## src/rtl/key_debounce_multi.sv

```systemverilog
// N-channel key debouncer: 2-flop sync, tick-sampled window, hysteresis, strobes.
// Optional long-press strobe enabled by defining KEY_LONG_PRESS_EN.
module key_debounce_multi #(
    parameter int N_KEYS     = 2,
    parameter int TICK_DIV   = 50000,
    parameter int SAMPLES    = 12,
    parameter int ACTIVE_LOW = 0,
    parameter int LONG_TICKS = 1000
) (
    input  logic              Sys_CLK,
    input  logic              Sys_RST_N,
    input  logic [N_KEYS-1:0] Key_In,
    output logic [N_KEYS-1:0] Key_Out,
    output logic [N_KEYS-1:0] Key_Press,
    output logic [N_KEYS-1:0] Key_Release,
    output logic [N_KEYS-1:0] Key_Long
);

    localparam int TW = $clog2(TICK_DIV);
    localparam logic [TW-1:0] TICK_MAX = TW'(TICK_DIV - 1);
    localparam logic [N_KEYS-1:0] IDLE_PIN = {N_KEYS{ACTIVE_LOW != 0}};

    if (N_KEYS < 1 || TICK_DIV < 2 || SAMPLES < 2 || LONG_TICKS < 1) begin : g_bad_param
        $error("key_debounce_multi: illegal parameter value");
    end

    logic [TW-1:0]     cnt;
    logic              tick;
    logic [N_KEYS-1:0] sync1;
    logic [N_KEYS-1:0] sync2;
    logic [N_KEYS-1:0] s;

    assign tick = (cnt == TICK_MAX);

    always_ff @(posedge Sys_CLK or negedge Sys_RST_N) begin
        if (!Sys_RST_N) begin
            cnt <= '0;
        end else if (tick) begin
            cnt <= '0;
        end else begin
            cnt <= cnt + TW'(1);
        end
    end

    // Sync flops idle at the released pin level so reset exit looks like "not pressed".
    always_ff @(posedge Sys_CLK or negedge Sys_RST_N) begin
        if (!Sys_RST_N) begin
            sync1 <= IDLE_PIN;
            sync2 <= IDLE_PIN;
        end else begin
            sync1 <= Key_In;
            sync2 <= sync1;
        end
    end

    assign s = sync2 ^ IDLE_PIN;

    for (genvar gi = 0; gi < N_KEYS; gi++) begin : g_ch
        logic [SAMPLES-2:0] hist;
        logic [SAMPLES-1:0] win;
        logic               out_q;
        logic               prs_q;
        logic               rel_q;

        // Window as it stands after this tick's sample is shifted in.
        assign win = {hist, s[gi]};

        always_ff @(posedge Sys_CLK or negedge Sys_RST_N) begin
            if (!Sys_RST_N) begin
                hist  <= '0;
                out_q <= 1'b0;
                prs_q <= 1'b0;
                rel_q <= 1'b0;
            end else begin
                prs_q <= 1'b0;
                rel_q <= 1'b0;
                if (tick) begin
                    hist <= win[SAMPLES-2:0];
                    if (&win && !out_q) begin
                        out_q <= 1'b1;
                        prs_q <= 1'b1;
                    end else if (~|win && out_q) begin
                        out_q <= 1'b0;
                        rel_q <= 1'b1;
                    end
                end
            end
        end

        assign Key_Out[gi]     = out_q;
        assign Key_Press[gi]   = prs_q;
        assign Key_Release[gi] = rel_q;

`ifdef KEY_LONG_PRESS_EN
        localparam int LW = $clog2(LONG_TICKS + 1);
        localparam logic [LW-1:0] LMAX = LW'(LONG_TICKS);

        logic [LW-1:0] lc;
        logic          lng_q;

        // Saturating hold counter; one strobe per press.
        always_ff @(posedge Sys_CLK or negedge Sys_RST_N) begin
            if (!Sys_RST_N) begin
                lc    <= '0;
                lng_q <= 1'b0;
            end else begin
                lng_q <= 1'b0;
                if (!out_q) begin
                    lc <= '0;
                end else if (tick && lc != LMAX) begin
                    lc    <= lc + LW'(1);
                    lng_q <= (lc == LMAX - LW'(1));
                end
            end
        end

        assign Key_Long[gi] = lng_q;
`else
        assign Key_Long[gi] = 1'b0;
`endif
    end

endmodule

```

## config.mk

```make
export PLATFORM = ihp-sg13g2
export DESIGN_NAME = key_debounce_multi
export DESIGN_NICKNAME = d
export VERILOG_FILES = /design/src/rtl/key_debounce_multi.sv
export SDC_FILE = /design/constraint.sdc
export NUM_CORES = 1
export LEC_CHECK = 0
export ABC_AREA = 1
export BUFFER_PORTS_ARGS = -buffer_cell sg13g2_buf_2
export CAP_MARGIN = 20
export CORE_MARGIN = 17
export CORE_UTILIZATION = 50
export DETAILED_ROUTE_END_ITERATION = 7
export PLACE_DENSITY = 0.76
export SKIP_CTS_REPAIR_TIMING = 1
export SLEW_MARGIN = 20
export SYNTH_ARGS = -nofsm -noshare
export SYNTH_HDL_FRONTEND = slang
export SYNTH_SLANG_ARGS = --single-unit
```

## constraint.sdc

```tcl
create_clock -name Sys_CLK -period 1.64 [get_ports Sys_CLK]
set_clock_uncertainty 0.1 [all_clocks]
set_input_delay 0.082 -clock Sys_CLK [delete_from_list [all_inputs] [get_ports Sys_CLK]]
set_output_delay 0.082 -clock Sys_CLK [all_outputs]
set_load 0.05 [all_outputs]
```

======== After elaboration in Yosys (flattened, before gate mapping) ========
Cells that the tools add are included.
storage, ports and cells
  output and inout bits ................... 8
  input bits .............................. 4
  logic and storage cells ................. 44
  register bits ........................... 48
operators by class
  mux-type cells .......................... 15
  add/sub/neg operators ................... 1
  equality and inequality tests ........... 1
  reductions and logical operators ........ 16
operator list
  operator               number
  $reduce_and 12->1      2
  $reduce_or 12->1       2
  $add 16x1->16 const B  1
  $eq 16x16->1 const B   1
  $mux 16                1
  $mux 1                 14
  $logic_and 1x1->1      4
  $logic_not 1->1        4
  $reduce_and 2->1       2
  $reduce_bool 2->1      2

======== Longest topological paths before layout ========
  depth in word-level cells ............... 6
  mapped depth ............................ 9
  depth with buffers taken out ............ 9

======== Worst setup path after synthesis ========
Ideal clock, no wire load.
  path type ............................... reg-to-reg
  from .................................... register cnt[0]
  to ...................................... register cnt[15]
  cell stages (with the launch flop) ...... 10
  arrival time ............................ 1289 ps
  path slack .............................. 131 ps
  library setup time ...................... 120 ps
  period minus slack after synthesis ...... 1509 ps
  path buffers ............................ 0
  data required time ...................... 1420 ps
  cell sequence ........................... dfrbpq_1 -> nand2_2 -> nor3_2 -> nand4_1 -> nor3_2 -> nand3_1 -> nor3_2 -> nand2_2 -> nand2b_2 -> nor2b_2
on the way
  longest elaborated chain between the ends .. 2
  elaborated cells on any way between the ends .. 3
  those cells by class .................... add/sub: 1; eq/ne: 1; mux: 1
RTL lines
  item                                           line    text
  start: declaration                             27      logic [TW-1:0] cnt;
  start signal: assignment                       41      cnt <= cnt + TW'(1);
  $add 16x1->16 or $eq 16x16->1 (tied branches)  41, 33
  $mux 16 (*)                                    38      end else if (tick) begin
Every way passes the cells marked *; elsewhere a longest branch is shown, timed or not.
A chain may end at the register's enable or synchronous reset.

======== Worst setup path after layout ========
Same ends and word-level chain as after synthesis.

==> flow_summary_export.csv <==
group,metric,value,unit
run_status,status,"completed",
yosys,synth_xor_area_share,2.37,%
power,ir_drop,4.87,mV
power,switchingPower,0.259,mW
power,intPower,1.78,mW
min_path,hp-class,"reg -> reg",
timing,post-route-min-period,1.51,ns
global_route,antenna_found_initial,0,
placement,io_buffers,9,
routing,wl_per_cell,19.1,µm
worst_setup_path,worstPathRequired,1.65,ns
yosys,synth_seq_cells,48,
floorplan,tap_cells,0,
global_route,grtUsageTotal,4.80,%
floorplan,core_area,7070,µm²
placement,hpwl,3.30,mm
yosys,synth_top_area_share,64.1,%
timing,worst_pin_slew,0.222,ns
timing,rsz0062_at_grt,"no",
final_layout,fillers,381,
yosys,seq_area_frac_synth,64.1,%
global_route,grt_overflow,0,
floorplan,initial_core_util,52.0,%
final_layout,layout-drive-gt1-share,11.3,%
clock_tree,cts_tree,"built",
timing,max_clock_freq,0.662,GHz
timing,slew_headroom,91.1,%
floorplan,chipWidth,120,µm
routing,drtIter0Drc,69,
yosys,yosys_warnings,1,
routing,drc,0,
worst_setup_path,path_max_fanout,5,
final_layout,final_nets,236,
yosys,syn-cell-area,3670,µm²
timing,fin_setup_tns,0,ns
yosys,synth_area_leader_cell,"dfrbpq_1",
worst_setup_path,worstSetupEndpointType,"flip-flop",
power,p_leak,210,nW
yosys,yosysMostFrequentCell,"dfrbpq_1",
yosys,syn_area_per_cell,18.4,µm²
timing,fanout_violations,0,
clock_tree,clk_latency,0.23,ns
yosys,synth_compound_area_share,5.93,%
placement,gp_congestion,0.447,
routing,wl_metal3,1.94,mm
power,power_density,510,nW/µm²
worst_setup_path,cp_data_arrival_time,1.52,ns
yosys,yosys-top-cells-area,"dfrbpq_1 64%, o21ai_1 4.9%, nand2_1 4.3%",
yosys,synth_comb_area_leader,"simple AND/OR/NAND/NOR gates",
timing,post-route-period-util,92.1,%
floorplan,ios,12,
clock_tree,cts_max_level,3,
worst_setup_path,critPathLaunchType,"flip-flop",
routing,top_layer,"Metal4",
routing,via_per_inst,5.76,
job,max_cap_violations,0,
routing,metal4_wirelength,27,µm
routing,metal2_length,2.43,mm
clock_tree,cts.clk_slew.worst_paths,0.04,ns
clock_tree,clockBufferDepth,2,
clock_tree,cts-buffers-inserted,9,
routing,antenna_left,0,
routing,vias,1325,
floorplan,dieArea,14300,µm²
yosys,ys_top_cells_by_count,"48 x dfrbpq_1, 27 x inv_1, 22 x nand2_1",
timing,finalSetupViolCount,0,
yosys,yosysUniqueCellTypes,23,
power,clockPowerShare,21.4,%
global_route,grt_start_max_net_pins,9,
yosys,yosys.area_share.simple,18.7,%
timing,holdWs,0.0960,ns
floorplan,num_rows,22,
yosys,yosys_most_used_dff,"dfrbpq_1",
clock_tree,cts.sinks,48,
timing,hold_viol,0,
timing,slew_violations,0,
worst_setup_path,path_class,"reg -> reg",
global_route,grt_pass1_wl,7.57,mm
power,combPwrFrac,1.6,%
yosys,synthCells,200,
global_route,first_global_vias,1366,
final_layout,antennaDiodeCount,0,
clock_tree,cts_root_buf,"buf_4",
yosys,synthMuxAreaShare,1.98,%
power,seqPwrFrac,77.0,%
routing,routed_wl,4.40,mm
power,switching_share,12.7,%
final_layout,area_growth,8.90,%
routing,drt_pass1_iterations,4,
floorplan,die_h,120,µm
[power by group through the flow]
stage	registers, mW	logic [mW]	clock network [mW]
floorplan	1.59	0.00791	0
global placement	1.59	0.0279	0
detailed placement	1.59	0.0284	0
CTS	1.57	0.0285	0.454
global route	1.57	0.0356	0.494
finish	1.57	0.0322	0.438
[cells in the final DEF, fill, tap and decap left out, types with 4 or more instances in the layout]
master    instances
dfrbpq_1         48
inv_1            27
nand2_1          22
buf_1            21
o21ai_1          20
nor2_1           15
nand4_1           9
buf_4             9
buf_2             9
nor4_1            7
nor3_1            5
nand3_1           4
a21oi_1           4
mux2_1            4
[flip-flops by register name, indices dropped and copies added, names as in the netlist]
register / flops
g_ch.prs_q: 2
s: 2
cnt: 16
g_ch.out_q: 2
g_ch.hist: 22
g_ch.rel_q: 2
sync1: 2
[logic make-up after synthesis]
| family | Yosys count |
|---|---|
| muxes | 4 |
| buffers and inverters | 41 |
| other | 1 |
| DFF | 48 |
| and+or+nand+nor | 76 |
| AOI/OAI and AO/OA | 24 |
| xor gates and xnor gates | 6 |
[final cells by class]
class	instances	area [µm²]	area share [%]
Inverter	28	154	3.86
Tie cell	2	14.5	0.363
Clock buffer	9	131	3.27
Sequential cell	48	2350	58.8
Multi-Input combinational cell	110	1060	26.6
Timing Repair Buffer	33	283	7.08
[layer usage]
layer	GRT usage, %	up-vias
Metal4	0	0
Metal2	11.9	572
Metal3	7.73	7
Metal5	0	-
Metal1	-	746
[worst max-delay path, stage by stage (launching register included)]
cell      delay [ns]
dfrbpq_1        0.22
nand2_2         0.09
nor3_2          0.15
nand4_1         0.17
nor3_2          0.11
nand3_1         0.18
nor3_2          0.17
nand2_2         0.09
nand2b_2        0.04
nor2b_2         0.09
[through the flow]
stage                     instance area, µm²  std cells  utilization, %  worst slack (ns)  total power [mW]
after detailed placement                3810        217            53.9             0.116              1.62
after global routing                    4000        230            56.6            0.0195              2.10
after floorplan                         3680        201               -             0.131              1.60
final                                   4000        230            56.6             0.130              2.04
after CTS                               3940        226            55.8             0.100              2.05
after global placement                  3810        217            53.9             0.212              1.62
[path summary, 6_finish.rpt]
| check | start | to | slack (ns) | cells after the start |
|---|---|---|---|---|
| max in group asynchronous | Sys_RST_N | g_ch[0].hist[2]$_DFFE_PN0P_ | 0.59 | 4 |
| setup / recovery | cnt[0]$_DFF_PN0_ | cnt[15]$_DFF_PN0_ | 0.13 | 9 |
| min in group asynchronous | Sys_RST_N | cnt[8]$_DFF_PN0_ | 0.33 | 2 |
| hold / removal | sync1[1]$_DFF_PN0_ | s[1]$_DFF_PN0_ | 0.1 | 0 |
| setup reg to reg | cnt[0]$_DFF_PN0_ | cnt[15]$_DFF_PN0_ | 0.13 | 9 |
| hold reg to reg | sync1[1]$_DFF_PN0_ | s[1]$_DFF_PN0_ | 0.1 | 0 |
(Power assumes the default switching activity.)
